===== src/rtl/lmsm_pkg.sv =====
// Shared types and helpers for the LM/SM multi-register sequencer.
package lmsm_pkg;

  localparam int DEFAULT_DATA_W = 16;
  localparam int DEFAULT_ADDR_W = 16;
  localparam int DEFAULT_NREGS  = 8;

  typedef enum logic [1:0] {
    IDLE  = 2'd0,
    ISSUE = 2'd1,
    WB    = 2'd2,
    DONE  = 2'd3
  } lmsm_state_e;

  // Index of the lowest set bit; 0 when the mask is empty (callers qualify with |mask).
  function automatic logic [2:0] lowest_set_idx(input logic [DEFAULT_NREGS-1:0] mask);
    logic [2:0] idx;
    idx = 3'd0;
    for (int i = DEFAULT_NREGS - 1; i >= 0; i--) begin
      if (mask[i]) idx = 3'(i);
    end
    return idx;
  endfunction

endpackage


===== src/rtl/lmsm_sequencer_if.sv =====
// Memory request/acknowledge port shared by the sequencer and the memory side.
interface lmsm_sequencer_if
  import lmsm_pkg::*;
#(
  parameter int DATA_W = DEFAULT_DATA_W,
  parameter int ADDR_W = DEFAULT_ADDR_W
);

  logic              mem_req;
  logic              mem_we;
  logic [ADDR_W-1:0] mem_addr;
  logic [DATA_W-1:0] mem_wdata;
  logic [DATA_W-1:0] mem_rdata;
  logic              mem_ack;

  modport master (
    output mem_req, mem_we, mem_addr, mem_wdata,
    input  mem_rdata, mem_ack
  );

  modport slave (
    input  mem_req, mem_we, mem_addr, mem_wdata,
    output mem_rdata, mem_ack
  );

endinterface


===== src/rtl/lmsm_prio_enc.sv =====
// Combinational 8->3 lowest-set-bit priority encoder; picks the next register to move.
module lmsm_prio_enc
  import lmsm_pkg::*;
(
  input  logic [DEFAULT_NREGS-1:0] mask,
  output logic [2:0]               idx,
  output logic                     valid
);

  assign idx   = lowest_set_idx(mask);
  assign valid = |mask;

endmodule


===== src/rtl/lmsm_sequencer.sv =====
// LM/SM register-mask walker: moves one word per set mask bit between RF and memory.
module lmsm_sequencer
  import lmsm_pkg::*;
#(
  parameter int DATA_W = DEFAULT_DATA_W,
  parameter int ADDR_W = DEFAULT_ADDR_W,
  parameter int NREGS  = DEFAULT_NREGS
)(
  input  logic              clk,
  input  logic              proc_rst,
  input  logic              start,
  input  logic              is_store,
  input  logic [ADDR_W-1:0] base_addr,
  input  logic [NREGS-1:0]  reg_mask,
  input  logic [DATA_W-1:0] rf_rdata,
  output logic              busy,
  output logic              done,
  output logic [2:0]        rf_addr,
  output logic              rf_wen,
  output logic [DATA_W-1:0] rf_wdata,
  output logic [3:0]        xfer_count,
  lmsm_sequencer_if.master  mem
);

  lmsm_state_e       state;
  lmsm_state_e       next_state;
  logic              op;
  logic [ADDR_W-1:0] addr_ptr;
  logic [NREGS-1:0]  mask_rem;
  logic [NREGS-1:0]  cur_bit;
  logic [NREGS-1:0]  mask_cleared;
  logic [DATA_W-1:0] ld_data;
  logic [3:0]        xfer_cnt;
  logic [2:0]        cur_idx;
  logic              idx_valid;
  logic              last;

  lmsm_prio_enc u_prio_enc (
    .mask  (mask_rem),
    .idx   (cur_idx),
    .valid (idx_valid)
  );

  // Remaining mask once the register being serviced is retired.
  always_comb begin
    cur_bit          = '0;
    cur_bit[cur_idx] = 1'b1;
    mask_cleared     = idx_valid ? (mask_rem & ~cur_bit) : mask_rem;
  end

  assign last       = (mask_cleared == '0);
  assign xfer_count = xfer_cnt;

  // State register; reset forces IDLE so mem_req/rf_wen drop without a clock.
  always_ff @(posedge clk or negedge proc_rst) begin
    if (!proc_rst) state <= IDLE;
    else           state <= next_state;
  end

  // Next-state: SM chains back-to-back issues, LM inserts a WB after each ack.
  always_comb begin
    next_state = state;
    case (state)
      IDLE:    if (start) next_state = (reg_mask != '0) ? ISSUE : DONE;
      ISSUE:   if (mem.mem_ack) begin
                 if (op) next_state = last ? DONE : ISSUE;
                 else    next_state = WB;
               end
      WB:      next_state = last ? DONE : ISSUE;
      DONE:    next_state = IDLE;
      default: next_state = IDLE;
    endcase
  end

  // Transfer context: captured at start, advanced on each completed word.
  always_ff @(posedge clk or negedge proc_rst) begin
    if (!proc_rst) begin
      op       <= 1'b0;
      addr_ptr <= '0;
      mask_rem <= '0;
      ld_data  <= '0;
      xfer_cnt <= '0;
    end else begin
      case (state)
        IDLE: if (start) begin
          op       <= is_store;
          addr_ptr <= base_addr;
          mask_rem <= reg_mask;
          xfer_cnt <= '0;
        end
        ISSUE: if (mem.mem_ack) begin
          if (op) begin
            mask_rem <= mask_cleared;
            addr_ptr <= addr_ptr + ADDR_W'(1);
            xfer_cnt <= xfer_cnt + 4'd1;
          end else begin
            ld_data  <= mem.mem_rdata;
          end
        end
        WB: begin
          mask_rem <= mask_cleared;
          addr_ptr <= addr_ptr + ADDR_W'(1);
          xfer_cnt <= xfer_cnt + 4'd1;
        end
        default: ;
      endcase
    end
  end

  // Outputs decoded purely from state so request and write-back never overlap.
  always_comb begin
    busy          = (state != IDLE);
    done          = (state == DONE);
    rf_addr       = 3'd0;
    rf_wen        = 1'b0;
    rf_wdata      = '0;
    mem.mem_req   = 1'b0;
    mem.mem_we    = 1'b0;
    mem.mem_addr  = '0;
    mem.mem_wdata = '0;
    case (state)
      ISSUE: begin
        mem.mem_req   = 1'b1;
        mem.mem_we    = op;
        mem.mem_addr  = addr_ptr;
        mem.mem_wdata = rf_rdata;
        rf_addr       = cur_idx;
      end
      WB: begin
        rf_wen   = 1'b1;
        rf_addr  = cur_idx;
        rf_wdata = ld_data;
      end
      default: ;
    endcase
  end

endmodule

===== src/flat_wrapper.sv =====
// flat-port wrapper written by rule: the top's interface ports become plain ports
module lmsm_sequencer_flat import lmsm_pkg::*;
#(
  parameter int DATA_W = DEFAULT_DATA_W,
  parameter int ADDR_W = DEFAULT_ADDR_W,
  parameter int NREGS  = DEFAULT_NREGS
)
  (clk, proc_rst, start, is_store, base_addr, reg_mask, rf_rdata, busy, done, rf_addr, rf_wen, rf_wdata, xfer_count, mem_mem_req, mem_mem_we, mem_mem_addr, mem_mem_wdata, mem_mem_rdata, mem_mem_ack);
  lmsm_sequencer_if #(.DATA_W(DATA_W), .ADDR_W(ADDR_W)) mem_i ();
  input  logic clk;
  input  logic proc_rst;
  input  logic start;
  input  logic is_store;
  input  logic [ADDR_W-1:0] base_addr;
  input  logic [NREGS-1:0] reg_mask;
  input  logic [DATA_W-1:0] rf_rdata;
  output logic busy;
  output logic done;
  output logic [2:0] rf_addr;
  output logic rf_wen;
  output logic [DATA_W-1:0] rf_wdata;
  output logic [3:0] xfer_count;
  output wire logic [$bits(mem_i.mem_req)-1:0] mem_mem_req;
  output wire logic [$bits(mem_i.mem_we)-1:0] mem_mem_we;
  output wire logic [$bits(mem_i.mem_addr)-1:0] mem_mem_addr;
  output wire logic [$bits(mem_i.mem_wdata)-1:0] mem_mem_wdata;
  input wire logic [$bits(mem_i.mem_rdata)-1:0] mem_mem_rdata;
  input wire logic [$bits(mem_i.mem_ack)-1:0] mem_mem_ack;
  assign mem_mem_req = mem_i.mem_req;
  assign mem_mem_we = mem_i.mem_we;
  assign mem_mem_addr = mem_i.mem_addr;
  assign mem_mem_wdata = mem_i.mem_wdata;
  assign mem_i.mem_rdata = mem_mem_rdata;
  assign mem_i.mem_ack = mem_mem_ack;
  lmsm_sequencer #(.DATA_W(DATA_W), .ADDR_W(ADDR_W), .NREGS(NREGS)) u_core (.clk(clk), .proc_rst(proc_rst), .start(start), .is_store(is_store), .base_addr(base_addr), .reg_mask(reg_mask), .rf_rdata(rf_rdata), .busy(busy), .done(done), .rf_addr(rf_addr), .rf_wen(rf_wen), .rf_wdata(rf_wdata), .xfer_count(xfer_count), .mem(mem_i));
endmodule

===== config.mk =====
export PLATFORM = asap7
export DESIGN_NAME = lmsm_sequencer_flat
export DESIGN_NICKNAME = d
export VERILOG_FILES = /design/src/rtl/lmsm_pkg.sv /design/src/rtl/lmsm_sequencer_if.sv /design/src/rtl/lmsm_prio_enc.sv /design/src/rtl/lmsm_sequencer.sv /design/src/flat_wrapper.sv
export SDC_FILE = /design/constraint.sdc
export NUM_CORES = 1
export LEC_CHECK = 0
export BUFFER_PORTS_ARGS = -buffer_cell BUFx3_ASAP7_75t_R
export CAP_MARGIN = 20
export CORE_UTILIZATION = 47
export CORNER = TC
export DETAILED_ROUTE_END_ITERATION = 12
export PLACE_DENSITY = 0.79
export SYNTH_ARGS = -nofsm -noshare
export SYNTH_HDL_FRONTEND = slang
export SYNTH_SLANG_ARGS = --single-unit

===== constraint.sdc =====
# times in ps, capacitances in fF
create_clock -name clk -period 290 [get_ports clk]
set_input_delay 43.5 -clock clk [delete_from_list [all_inputs] [get_ports clk]]
set_output_delay 43.5 -clock clk [all_outputs]
set_load 5 [all_outputs]

## Word-level counts from Yosys, hierarchy flattened

Index checks and enable logic that the tools add are counted.
Widths: inputs -> output; s select.

| word-level totals | value |
|---|---|
| bits in read-only memories | 0 |
| bits in latches | 0 |
| output and inout bits | 60 |
| RAM bits | 0 |
| bits of input ports | 61 |
| word-level logic and storage cells | 67 |
| memories | 0 |
| register bits | 47 |

| cells by class | value |
|---|---|
| reduce and logical (&&, ||, !) cells | 12 |
| multiply operators | 0 |
| shifts and indexed selects | 0 |
| mux-type cells | 36 |
| divide/modulo/power cells | 0 |
| bitwise logic cells | 3 |
| eq/ne operators | 6 |
| magnitude comparators | 2 |
| add/subtract/negate cells | 2 |

Operator list:

| operator | count |
|---|---|
| $mux 16 | 6 |
| $pmux 16 s3 | 1 |
| $mux 8 | 4 |
| $mux 3 | 9 |
| $pmux 8 s3 | 1 |
| $add 16x1->16 const B | 1 |
| $mux 4 | 3 |
| $pmux 4 s3 | 1 |
| $mux 2 | 5 |
| $and 8x8->8 | 1 |
| $logic_not 8->1 | 1 |
| $not 8->8 | 1 |
| $pmux 2 s4 | 1 |
| $reduce_bool 8->1 | 1 |
| $reduce_or 8->1 | 1 |
| $add 4x1->4 const B | 1 |
| $eq 2x2->1 const B | 2 |
| $lt 3x4->1 const B | 1 |
| $mux 1 | 4 |
| $ne 2x2->1 const B | 2 |
| $reduce_and 2->1 | 2 |
| $reduce_and 4->1 | 1 |
| $demux 1 s3 | 1 |
| $ge 3x1->1 const B | 1 |
| 9 further kinds | 9 |

## Logic depth before layout (Yosys ltp)

Gate-level depths: netlist (run 1).

| depth | value |
|---|---|
| depth after elaboration | 20 |
| gate-level depth with buffers | 9 |
| gate-level depth less buffers | 6 |

## Hierarchy

From an unflattened synthesis (run 1), not the netlist that was laid out.

| unflattened totals | value |
|---|---|
| cell total of the unflattened synthesis | 334 |
| area total of the unflattened synthesis | 44.236 µm² |

By module, submodules not included:

| module | times used | cells each | seq. area each (µm²) | area each (µm²) |
|---|---|---|---|---|
| lmsm_sequencer | 1 | 317 | 17.817 | 42.807 |
| lmsm_prio_enc | 1 | 17 | 0.000 | 1.429 |

## Least setup slack after synthesis (run 1)

No wires, ideal clock.

| timing path | value |
|---|---|
| path kind | register -> register |
| start point | register u_core.addr_ptr[1] |
| end point | register u_core.addr_ptr[14] |
| setup slack | -8.2 ps |
| setup time | 8.5 ps |
| data required time | 281.5 ps |
| buffers on the path | 0 |
| clock period less this slack | 298.2 ps |
| stages on the path, launching flop included | 6 |
| data arrival time | 289.7 ps |
| path through | DFFASRHQNx1 -> OR4x1 -> OR5x1 -> OR3x1 -> OR3x1 -> OA211x2 |

| between the ends | value |
|---|---|
| word-level cells in the longest chain between the ends | 4 |

Ends and longest elaborated chain:

| element | line | source |
|---|---|---|
| from (decl) | lmsm_sequencer.sv:28 | `logic [ADDR_W-1:0] addr_ptr;` |
| from (signal assigned) | lmsm_sequencer.sv:87 | `addr_ptr <= base_addr;` |
| from (signal assigned) | lmsm_sequencer.sv:94 | `addr_ptr <= addr_ptr + ADDR_W'(1);` |
| from (signal assigned) | lmsm_sequencer.sv:102 | `addr_ptr <= addr_ptr + ADDR_W'(1);` |
| $add 16x1->16 * | lmsm_sequencer.sv:94, lmsm_sequencer.sv:102 |  |
| $mux 16 | lmsm_sequencer.sv:92 | `if (op) begin` |
| $mux 16 | lmsm_sequencer.sv:91 | `ISSUE: if (mem.mem_ack) begin` |
| $pmux 16 s3 * | lmsm_sequencer.sv:84 | `case (state)` |

Mark *: on every way between the ends. The rest lies on a longest branch, timed or not. The select of a mux whose other input is x is not followed.
A chain may end at the register's enable or synchronous reset.

## Final worst setup path (run 1)

| timing path | value |
|---|---|
| start point | register u_core.state[0] |
| end point | output rf_addr[2] |

| between the ends | value |
|---|---|
| word-level cells in the longest chain between the ends | 3 |
| elaborated cells between the ends (all ways) | 4 |
| those cells by class | eq/ne: 2; mux: 1; reduce/logical: 1 |

Ends and longest elaborated chain:

| element | line | source |
|---|---|---|
| from (decl) | lmsm_sequencer.sv:25 | `lmsm_state_e state;` |
| from (signal assigned) | lmsm_sequencer.sv:57 | `else state <= next_state;` |
| $eq 2x2->1 / $eq 2x1->1 (equally long branches) | lmsm_sequencer.sv:121 | `case (state)` |
| $reduce_or 2->1 (no source line) * | - |  |
| $mux 3 * | lmsm_sequencer.sv:121 |  |
| to (decl) | flat_wrapper.sv:19 | `output logic [2:0] rf_addr;` |

Mark *: on every way between the ends. The rest lies on a longest branch, timed or not.

==> metrics.md, run 1 <==
| Metric | Value |
|---|---|
| Clock sinks | `47` |
| WL per Instance | `1.989 µm` |
| Post-synth top area cell | `DFFASRHQNx1` |
| DR DRC count | `0` |
| First-pass GRT wire length | `1842 µm` |
| Slowest CP cell | `DFFASRHQNx1` |
| Syn_area_per_cell | `0.1314 µm²` |
| Critical path capture point type | `primary output` |
| Number of global-route vias before repair | `3863` |
| Vias | `4219` |
| Placer Congestion | `0.5687` |
| DPL Wire Length | `863.9 µm` |
| Max-cap violations | `0` |
| Pwr dens | `25560 nW/µm²` |
| WHS | `-2.023 ps` |
| Cell family with most CP delay | `flip-flops` |
| Worst path arrival time | `263 ps` |
| Startpoint Class | `flip-flop` |
| Dpl cells | `572` |
| Die area | `135.6 µm²` |
| Core box area | `90.83 µm²` |
| Nets | `626` |
| Number of library cell types mapped by synthesis | `34` |
| Worst-Margin Slew | `149.4 ps` |
| Max rail drop VDD | `0.008663 V` |
| Skew final | `6.147 ps` |
| Synthesis-to-layout area growth | `57.40%` |
| Ys async rst share | `1.000` |
| Worst-skew pair later-pin latency | `58 ps` |
| Final ANT Viol Nets | `0` |
| Worst-path clk slew | `46 ps` |
| Die width | `11.65 µm` |
| Placement row count | `35` |
| Warnings from Yosys | `1` |
| RSZ-0062 raised after global routing | `yes` |
| Lkg Pwr | `0.06066 µW` |
| Dominant synthesized flop cell | `DFFASRHQNx1` |
| Tot Pwr | `1760 µW` |
| First-pass DRT Iterations | `4` |
| Relative slew margins | `0.5332` |
| Tot GR Track Use | `0.1028` |
| Yosys reg bits | `47` |
| Post-Syn Area | `43.74 µm²` |
| Diode count | `0` |
| TritonCTS clock tree | `built` |
| Ports | `121` |
| CTS Buf Count | `5` |
| Tightest Hold Check Type | `primary input to asynchronous set/reset pin` |
| Root buffer cell | `BUFx2` |
| DRT Wirelength | `1265 µm` |
| Overflow after GRT | `0` |
| Required time of the critical path | `247 ps` |
| Slew Viols, Final | `0` |
| CP Cell Sequence | `BUFx3 > XOR2x2 > OA211x2 > BUFx6f` |
| F_max | `3.259 GHz` |
| Peak per-stage delay on the critical path | `80 ps` |
| Fin cells | `636` |
| Final setup fails | `70` |
| Failing checks | `negative hold slack, negative setup slack` |
| Worst Setup Slack, final | `-16.83 ps` |
| Mapped Cells | `333` |
| Port-buffer cells | `120` |
| DIE HEIGHT | `11.65 µm` |
| Crit path max fanout | `4` |
| Final hold vios | `2` |
| Synth area leaders | `DFFASRHQNx1 41%, NOR2x1 9.4%, AO21x1 9.2%` |
| DR vias/cell | `6.634` |
| Largest net degree at the start of global routing | `48` |
| Fin crit period | `306.8 ps` |
| Iteration-0 DRC Markers | `134` |
| H-tree Lvls | `2` |
| Critical path class | `flip-flop to primary output` |
| Initial Util | `0.4815` |
| Layout cell share with drive strength beyond 1 | `0.4753` |
| Status | `complete, but fails checks` |
| Top-area cell type share of the netlist area | `0.4073` |
| Top cells by count, synth | `47 x DFFASRHQNx1, 47 x NOR2x1, 46 x AO21x1` |
| Max Buffers Root-to-Sink | `2` |
| Seq/Total Area, Yosys | `0.4073` |
| Period utilisation layout | `1.058` |
| WP buf/inv | `2` |
==> registers in the layout, indices dropped and copies added, names as in the netlist <==
name	cells
u_core.xfer_count	4
u_core.ld_data	16
u_core.mask_rem	8
u_core.addr_ptr	16
u_core.state	2
u_core.op	1
==> path summary, 6_finish.rpt <==
path                                          start             endpoint  slack, ps  depth (start not counted)
worst min register to register  u_core.addr_ptr[12]  u_core.addr_ptr[12]         69                          1
worst min-delay path                       proc_rst   u_core.addr_ptr[6]         -2                          1
worst max register to register      u_core.state[0]   u_core.addr_ptr[0]        -13                          9
max in group asynchronous                  proc_rst   u_core.mask_rem[0]        254                          1
worst max-delay path                u_core.state[0]           rf_addr[2]        -17                          4
min in group clk                      base_addr[10]  u_core.addr_ptr[10]          2                          2
==> power breakdown <==
| part | switching, µW | internal, µW |
|---|---|---|
| registers | 111 | 320 |
| clock network | 65.7 | 35.9 |
| logic | 611 | 617 |
==> per-layer routing <==
layer / wire, µm / global-route usage
M2: 417 / 0.2342
M3: 604 / 0.2011
M4: 192 / 0.04138
M5: 51 / 0.02724
M6: 0 / 0
M7: 0 / 0
==> cells in the final DEF (no fill, tap or decap), drive strengths merged, types with 2 or more instances in the layout <==
cell       instances
OA211              3
DFFASRHQN         47
INV               33
AND2               8
NOR2              47
AO221              4
OA21               8
AOI21              5
OR5                4
OR4                6
AO22               4
OR3                9
OR2                7
AND3              37
TIEHI             47
BUF              209
NOR3               2
AO222              2
OAI21              9
AO21              46
AND4               3
XNOR2              2
AO32               8
NAND2              9
==> cell families after synthesis <==
family,count (synthesis),share of synthesized area
AOI/OAI and AO/OA,93,0.2280
xor gates and xnor gates,3,0.01100
adders and majority gates,1,0.003000
buffers and inverters,56,0.07600
DFF,47,0.4073
other,1,0.001000
and+or+nand+nor,132,0.2737
==> repair_timing <==
action | CTS | global route
setup endpoints to repair | 48 | 70
setup buffers | 11 | 13
gates resized for setup | 30 | 79
hold buffers | 24 | 1
pin swaps | 11 | 21
gates cloned | 2 | 7
hold endpoints to repair | 24 | 1
==> area by class of cell <==
cell class	count	area [µm²]
Multi-Input combinational cell	230	24.03
Fill cell	424	21.99
Timing Repair Buffer	203	20.72
Sequential cell	47	17.82
Tie cell	47	2.056
Tap cell	70	2.041
Inverter	31	1.443
Clock buffer	6	0.5686
Clock inverter	2	0.1750
==> through the flow <==
stage	setup slack, ps	util	instance area (µm²)	setup TNS (ps)	hold slack [ps]
final	-16.83	0.7579	68.85	-642.5	-2.023
after global routing	-23.59	0.7579	68.85	-1069	-0.5434
after CTS	-14.80	0.7006	63.64	-70.10	1.212
after detailed placement	10.73	0.6499	59.03	0	61.61
after global placement	15.32	0.6499	59.03	0	61.43
after floorplan	-1.947	-	45.75	-1.947	22.34
Note: power is estimated with default switching activity, not from simulation.
==> inputs of run 2 (changes only) <==
--- a/config.mk
+++ b/config.mk
@@ -9,8 +9,11 @@
 export CAP_MARGIN = 20
 export CORE_UTILIZATION = 47
 export CORNER = TC
+export CTS_CLUSTER_DIAMETER = 10
 export DETAILED_ROUTE_END_ITERATION = 12
 export PLACE_DENSITY = 0.79
 export SYNTH_ARGS = -nofsm -noshare
 export SYNTH_HDL_FRONTEND = slang
+export SYNTH_HIERARCHICAL = 1
+export SYNTH_MINIMUM_KEEP_SIZE = 0
 export SYNTH_SLANG_ARGS = --single-unit
==> metrics.md, run 2 <==
| Metric | Value |
|---|---|
| Critical path capture point type | `flip-flop` |
| Simple-Gate Fraction of Synth Area | `0.2492 (-0.02449)` |
| Seq/Total Area, Yosys | `0.4028 (-0.004565)` |
| Worst-skew pair later-pin latency | `58 ps (about the same)` |
| Ys async rst share | `1.000 (unchanged)` |
| TritonCTS clock tree | `built` |
| Worst-Margin Slew | `150.6 ps (+1.270 ps)` |
| Crit path max fanout | `5 (+1)` |
| Top-area cell type share of the netlist area | `0.4028 (-0.004565)` |
| Relative slew margins | `0.5293 (-0.003971)` |
| Slew Viols, Final | `0 (unchanged)` |
| Multi-input gate area in the final layout | `24.20 µm² (+0.73%)` |
| Sequential Power Share | `0.227 (-0.018)` |
| Final Instance Area | `67.00 µm² (-2.7%)` |
| DR DRC count | `0 (unchanged)` |
| Synth area leaders | `DFFASRHQNx1 40%, NOR2x1 11%, AO21x1 8.3%` |
| CP Cell Sequence | `INVx2 > OR4x1 > OR4x2 > AND2x4 > AO21x1 > AO32x1 > OA21x2 > AO221x1 > OA211x2` |
| Fillers | `457 (+7.8%)` |
| Largest regs | `u_core/addr_ptr: 16 flops, u_core/ld_data: 16 flops, u_core/mask_rem: 8 flops` |
| Peak per-stage delay on the critical path | `73 ps (-7 ps)` |
| Switching share of power | `0.4622 (+0.01483)` |
| DR vias/cell | `6.573 (-0.92%)` |
| Dominant synthesized flop cell | `DFFASRHQNx1` |
| Nets | `632 (+0.96%)` |
| Iteration-0 DRC Markers | `96 (-28%)` |
| Fin crit period | `330.7 ps (+23.90 ps)` |
| Clock sinks | `47 (unchanged)` |
| Die width | `11.70 µm (+0.47%)` |
| Fin util | `0.7334 (-0.02451)` |
| Failing checks | `negative setup slack` |
| Lkg Pwr | `0.05668 µW (-6.6%)` |
| Clock Power Share | `0.048 (-0.010)` |
| Worst Setup Slack, final | `-40.72 ps (-23.90 ps)` |
| CTS Buf Count | `5 (unchanged)` |
| Logic gate share of total power | `0.725 (+0.028)` |
| Period utilisation layout | `1.140 (+0.08240)` |
| Ports | `121 (unchanged)` |
| Post-synth top area cell | `DFFASRHQNx1` |
| RSZ-0062 raised after global routing | `yes` |
| Most frequent cells in the layout | `155 x BUFx3, 52 x NOR2x1, 47 x DFFASRHQNx1, 47 x TIEHIx1` |
| Pwr dens | `26180 nW/µm² (+2.4%)` |
| Number of global-route vias before repair | `3877 (+0.36%)` |
| Startpoint Class | `flip-flop` |
| Pint | `942.9 µW (-3.0%)` |
| Layout cell share with drive strength beyond 1 | `0.4904 (+0.01510)` |
| Diode count | `0 (unchanged)` |
| Synthesis-to-layout area growth | `51.45%` |
| Warnings from Yosys | `34 (+33)` |
| Max rail drop VDD | `0.009359 V (+8.0%)` |
| DIE HEIGHT | `11.70 µm (+0.47%)` |
| F_max | `3.024 GHz (-7.2%)` |
| Largest family of logic cells by synthesized area | `compound AO/OA/AOI/OAI gates` |
| Largest net degree at the start of global routing | `48 (unchanged)` |
| Status | `complete, but fails checks` |
| Tightest Hold Check Type | `primary input to asynchronous set/reset pin` |
| Final ANT Viol Nets | `0 (unchanged)` |
| Count leader, synth | `NOR2x1` |
| Max Buffers Root-to-Sink | `2 (unchanged)` |
| Port-buffer cells | `120 (unchanged)` |
| WL per Instance | `1.846 µm (-7.2%)` |
| Worst path arrival time | `392 ps (+128 ps)` |
| Placed inst area | `61.44 µm² (+4.1%)` |
| Mapped Cells | `334 (+0.30%)` |
| First-pass GRT wire length | `1852 µm (+0.54%)` |
| Max-cap violations | `0 (unchanged)` |
| Final hold vios | `0 (-2)` |
| First-pass DRT Iterations | `3 (-1)` |
| Root buffer cell | `BUFx2` |
| Core box area | `91.34 µm² (+0.56%)` |
| H-tree Lvls | `2 (unchanged)` |
| Adder-Cell Fraction of Synth Area | `0 (-0.003000)` |
| DPL Wire Length | `861.5 µm (-0.28%)` |
| Die area | `136.9 µm² (+0.95%)` |
| Placement row count | `35 (unchanged)` |
| Syn_area_per_cell | `0.1324 µm² (+0.83%)` |
| Commonest non-fill, non-tap cell in the layout | `BUFx3` |
| Skew final | `8.151 ps (+2.004 ps)` |
| Required time of the critical path | `351 ps (+104 ps)` |
| Overflow after GRT | `0 (unchanged)` |
| Post-synthesis compound-gate area fraction | `0.2785 (+0.05051)` |
| Slowest CP cell | `DFFASRHQNx1` |
| Net Sw Power | `810.6 µW (+3.0%)` |
| DRT Wirelength | `1183 µm (-6.5%)` |
| Xor and xnor fraction of the mapped netlist area | `0.003626 (-0.007374)` |
| Final setup fails | `34 (-51%)` |
| FF/Latch Area | `17.82 µm² (unchanged)` |
| Vias | `4213 (-0.14%)` |
| Number of library cell types mapped by synthesis | `28 (-18%)` |
| Initial Util | `0.4843 (+0.002736)` |
| Post-Syn Area | `44.24 µm² (+1.1%)` |
| Top cells by count, synth | `56 x NOR2x1, 47 x DFFASRHQNx1, 42 x AO21x1` |
| Critical path class | `flip-flop to flip-flop` |
| Placer Congestion | `0.5755 (+1.2%)` |
| Tot GR Track Use | `0.1040 (+0.001179)` |
| Yosys reg bits | `47 (unchanged)` |
| Worst-path clk slew | `45 ps (about the same)` |
[run 2: changes by cell type in the layout (fill, tap and decap cells not counted), sizes merged, moves of 5 or more]
cell   before  now
OAI21       9   15
INV        33   26
AND3       37   28
OA21        8   21
BUF       209  214
AOI22       0    9
OA22        0    6
NOR2       47   56
[run 2: worst max-delay path, delay by kind of cell (launching register included)]
family	cells	cell delay (ps)
compound gates	5	131
flops	1	73
buf+inv	1	14
simple gates	3	115
[run 2: timing repair]
item	4_1_cts	5_1_grt
hold buffers	28	6
endpoints found under the hold margin	28	6
pin swaps	12	7
setup endpoints to repair	41	54
cloned	1	1
gates resized for setup	10	31
setup buffers	4	6
[run 2: stage by stage]
stage	cells	hold slack [ps]	power [µW]	worst slack [ps]	TNS (ps)
floorplan	380	22.34	1266	-38.65	-150.7
global placement	590	59.46	1584	-35.97	-56.13
detailed placement	590	59.29	1601	-38.23	-66.12
CTS	630	0.005364	1711	-38.08	-377.1
global route	641	1.445	1813	-45.80	-704.5
finish	641	1.019	1754	-40.72	-313.6
[run 2: final timing paths]
check | slack [ps] | to | start | cells after the start
worst max-delay path | -41 | u_core/state[1] | u_core/mask_rem[4] | 9
worst min-delay path | 1 | u_core/ld_data[6] | proc_rst | 1
worst max register to register | -41 | u_core/state[1] | u_core/mask_rem[4] | 9
worst min register to register | 65 | u_core/addr_ptr[12] | u_core/addr_ptr[12] | 1
max in group asynchronous | 252 | u_core/addr_ptr[6] | proc_rst | 1
min in group clk | 4 | u_core/state[0] | mem_mem_ack | 3
[run 2: power by group through the flow]
stage	logic (µW)	clock network (µW)	registers, µW
final	1270	83.3	399
after global routing	1320	88.5	405
after CTS	1230	83.1	396
after detailed placement	1200	0	400
after global placement	1180	0	399
after floorplan	847	0	419
[run 2: layout make-up]
type,count,area share
multi-input cells,237,0.3613
flip-flops and latches,47,0.2659
well taps,70,0.03047
inverters,25,0.01828
clock inverters,1,0.001088
repair buffers,208,0.2857
tie cells,47,0.03069
clock buffers,6,0.006529
[run 2: cells by family (layout without fill, tap and decap cells)]
| group | after synthesis | in the layout |
|---|---|---|
| simple gates | 123 | 123 |
| buf+inv | 49 | 240 |
| flops | 47 | 47 |
| other cells | 1 | 47 |
| xor+xnor | 1 | 1 |
| compound gates | 113 | 113 |
[run 2: metal layers]
layer / up-vias / track usage / routed length, µm
M1: 1598 / - / -
M2: 2210 / 0.2288 / 408
M3: 355 / 0.2076 / 567
M4: 50 / 0.04056 / 163
M5: 0 / 0.03256 / 43
M6: 0 / 0 / 0
M7: - / 0 / 0
==> inputs of run 3 (changes only) <==
--- a/config.mk
+++ b/config.mk
@@ -5,13 +5,14 @@
 export SDC_FILE = /design/constraint.sdc
 export NUM_CORES = 1
 export LEC_CHECK = 0
+export ABC_AREA = 1
 export BUFFER_PORTS_ARGS = -buffer_cell BUFx3_ASAP7_75t_R
 export CAP_MARGIN = 20
-export CORE_UTILIZATION = 47
+export CORE_UTILIZATION = 53
 export CORNER = TC
 export CTS_CLUSTER_DIAMETER = 10
 export DETAILED_ROUTE_END_ITERATION = 12
-export PLACE_DENSITY = 0.79
+export PLACE_DENSITY = 0.83
 export SYNTH_ARGS = -nofsm -noshare
 export SYNTH_HDL_FRONTEND = slang
 export SYNTH_HIERARCHICAL = 1
==> constraint.sdc (replaced) <==
# times in ps, capacitances in fF
create_clock -name clk -period 310 [get_ports clk]
set_input_delay 46.5 -clock clk [delete_from_list [all_inputs] [get_ports clk]]
set_output_delay 46.5 -clock clk [all_outputs]
set_load 5 [all_outputs]
==> metrics.md, run 3 <==
| Metric | Value |
|---|---|
| Iteration-0 DRC Markers | `119 (+24%)` |
| Diode count | `0 (unchanged)` |
| TritonCTS clock tree | `built` |
| Number of global-route vias before repair | `4103 (+5.8%)` |
| Post-Syn Area | `49.38 µm² (+12%)` |
| Tot Pwr | `1789 µW (+2.0%)` |
| Count leader, synth | `NOR2x1` |
| Peak per-stage delay on the critical path | `83 ps (+11 ps)` |
| Status | `complete, but fails checks` |
| M2 wire length | `435 µm (+6.6%)` |
| Dominant synthesized flop cell | `DFFASRHQNx1` |
| Worst-Margin Slew | `162.6 ps (+11.95 ps)` |
| Seq/Total Area, Yosys | `0.3608 (-0.04198)` |
| Largest regs | `u_core/addr_ptr: 16 flops, u_core/ld_data: 16 flops, u_core/mask_rem: 8 flops` |
| First-pass DRT Iterations | `3 (unchanged)` |
| Adder-Cell Fraction of Synth Area | `0 (unchanged)` |
| Mapped Cells | `388 (+16%)` |
| Synthesis-to-layout area growth | `45.76%` |
| Core box area | `90.83 µm² (-0.56%)` |
| Tot GR Track Use | `0.1085 (+0.004478)` |
| Tightest Hold Check Type | `primary input to flip-flop` |
| Ports | `121 (unchanged)` |
| F_max | `3.142 GHz` |
| TNS Setup | `-73.80 ps (+239.8 ps)` |
| Max rail drop VDD | `0.008174 V (-13%)` |
| Nets | `671 (+6.2%)` |
| Fin cells | `681 (+6.2%)` |
| Ys async rst share | `1.000 (unchanged)` |
| Placer Congestion | `0.5479 (-4.8%)` |
| Vias | `4471 (+6.1%)` |
| Worst Setup Slack, final | `-8.245 ps (+32.48 ps)` |
| Fin crit period | `318.2 ps` |
| DRT Wirelength | `1322 µm (+12%)` |
| CTS Buf Count | `5 (unchanged)` |
| Initial Util | `0.5437 (+0.05938)` |
| Dpl cells | `622 (+5.4%)` |
| Largest net degree at the start of global routing | `48 (unchanged)` |
| DPL Wire Length | `898.7 µm (+4.3%)` |
| Final setup fails | `21 (-38%)` |
| CP Cell Sequence | `BUFx3 > NAND2x2 > BUFx6f > NOR2x1 > BUFx3` |
| Max Buffers Root-to-Sink | `2 (unchanged)` |
| Clock sinks | `47 (unchanged)` |
| Commonest non-fill, non-tap cell in the layout | `BUFx3` |
| Number of library cell types mapped by synthesis | `30 (+7.1%)` |
| Warnings from Yosys | `34 (unchanged)` |
| Pwr dens | `24850 nW/µm² (-5.1%)` |
| Slowest CP cell | `DFFASRHQNx1` |
| Top Metal Used | `M5` |
| Worst-path clk slew | `47 ps (+3 ps)` |
| Die width | `11.65 µm (-0.42%)` |
| Syn_area_per_cell | `0.1273 µm² (-3.9%)` |
| Overflow after GRT | `0 (unchanged)` |
| Lkg Pwr | `0.05956 µW (+5.1%)` |
| Period utilisation layout | `1.027` |
| Placed inst area | `63.93 µm² (+4.1%)` |
| Most used cell, CP | `BUFx3` |
| Crit path max fanout | `7 (+2)` |
| Skew final | `7.203 ps (-0.9481 ps)` |
| Worst-skew pair later-pin latency | `59 ps (about the same)` |
| Worst path arrival time | `272 ps (-120 ps)` |
| Synth area leaders | `DFFASRHQNx1 36%, NOR2x1 14%, AO21x1 7.4%` |
| Routed wl M4 | `126 µm (-23%)` |
| Top cells by count, synth | `81 x NOR2x1, 47 x DFFASRHQNx1, 42 x AO21x1` |
| Layout cell share with drive strength beyond 1 | `0.4599 (-0.03047)` |
| Worst Setup SP | `u_core/state[1]` |
| Root buffer cell | `BUFx2` |
| DIE HEIGHT | `11.65 µm (-0.42%)` |
| Failing checks | `negative setup slack` |
| Post-synthesis compound-gate area fraction | `0.2353 (-0.04320)` |
| WL per Instance | `1.941 µm (+5.2%)` |
| Largest family of logic cells by synthesized area | `simple AND/OR/NAND/NOR gates` |
| Final Instance Area | `71.98 µm² (+7.4%)` |
| Yosys reg bits | `47 (unchanged)` |
| Critical path class | `flip-flop to primary output` |
| Reg2Reg Setup Slack | `1 ps (+42 ps)` |
| First-pass GRT wire length | `1914 µm (+3.3%)` |
| Required time of the critical path | `264 ps (-87 ps)` |
| Die area | `135.8 µm² (-0.84%)` |
| Startpoint Class | `flip-flop` |
| Simple-Gate Fraction of Synth Area | `0.3112 (+0.06201)` |
| Slew Viols, Final | `0 (unchanged)` |
| H-tree Lvls | `2 (unchanged)` |
| Post-synth top area cell | `DFFASRHQNx1` |
| Xor and xnor fraction of the mapped netlist area | `0.01299 (+0.009365)` |
| Fillers | `409 (-11%)` |
| Hold Path Origin | `base_addr[14]` |
| Critical path capture point type | `primary output` |
| Relative slew margins | `0.4919 (-0.03735)` |
| Port-buffer cells | `120 (unchanged)` |
| Max-cap violations | `0 (unchanged)` |
| DR DRC count | `0 (unchanged)` |
| Placement row count | `35 (unchanged)` |
| Worst r2r src | `u_core/mask_rem[7]` |
| DR vias/cell | `6.565 (-0.11%)` |
| Top-area cell type share of the netlist area | `0.3608 (-0.04198)` |
| Final hold vios | `0 (unchanged)` |
| DR WL M3 | `671 µm (+18%)` |
| Most frequent cells in the layout | `132 x BUFx3, 63 x NOR2x1, 47 x DFFASRHQNx1, 47 x TIEHIx1, 42 x AO21x1` |
| Final ANT Viol Nets | `0 (unchanged)` |
| RSZ-0062 raised after global routing | `yes` |
-- run 3: timing repair --
| action | in CTS | in global routing |
|---|---|---|
| hold buffers | 18 | 4 |
| setup buffers | 12 | 12 |
| endpoints found under the hold margin | 18 | 5 |
| gates resized for setup | 19 | 73 |
| gates cloned | 1 | 4 |
| pin swaps | 1 | 6 |
| endpoints found under the setup margin | 37 | 41 |
-- run 3: path summary, 6_finish.rpt --
path | cells after the start | end
worst min-delay path | 3 | u_core/addr_ptr[14]
min in group asynchronous | 2 | u_core/ld_data[9]
worst max-delay path | 5 | mem_mem_addr[0]
max in group asynchronous | 2 | u_core/addr_ptr[9]
worst min register to register | 1 | u_core/addr_ptr[13]
worst max register to register | 13 | u_core/state[1]
-- run 3: worst max-delay path, delay by kind of cell, from the launching register on --
family | cells | cell delay [ps]
buffers and inverters | 3 | 87
DFF | 1 | 83
and+or+nand+nor | 2 | 41
-- run 3: where the power goes --
part / total [µW] / switching, µW / internal, µW
registers: 414 / 106 / 308
logic: 1290 / 713 / 577
clock network: 84.9 / 63.8 / 21.0
-- run 3: area by class of cell --
class / instances / area, µm² / share of cell area
clock buffer: 5 / 0.3645 / 0.005064
sequential: 47 / 17.82 / 0.2475
inverter: 44 / 2.245 / 0.03119
clock inverter: 3 / 0.2333 / 0.003241
multi-input combinational: 277 / 28.94 / 0.4021
timing repair buffer: 188 / 18.28 / 0.2540
tap: 70 / 2.041 / 0.02836
tie: 47 / 2.056 / 0.02856
-- run 3: kinds of logic after synthesis --
logic type / after synthesis
and+or+nand+nor: 163
AOI/OAI and AO/OA: 109
buffers and inverters: 64
DFF: 47
xor gates and xnor gates: 4
other: 1
-- run 3: through the flow --
stage	hold WS (ps)	utilization	setup WS [ps]
2_1_floorplan	25.34	-	13.36
3_3_place_gp	66.79	0.7039	16.21
3_5_place_dp	66.10	0.7039	9.464
4_1_cts	0.1948	0.7435	-3.350
5_1_grt	0.3811	0.7925	-14.13
6_report	0.6536	0.7925	-8.245
-- run 3: per-layer routing --
| metal | global-route usage | vias up |
|---|---|---|
| M5 | 0.03979 | 0 |
| M6 | 0 | 0 |
| M1 | - | 1664 |
| M4 | 0.03104 | 111 |
| M2 | 0.2260 | 2361 |
| M3 | 0.2309 | 335 |
| M7 | 0 | - |
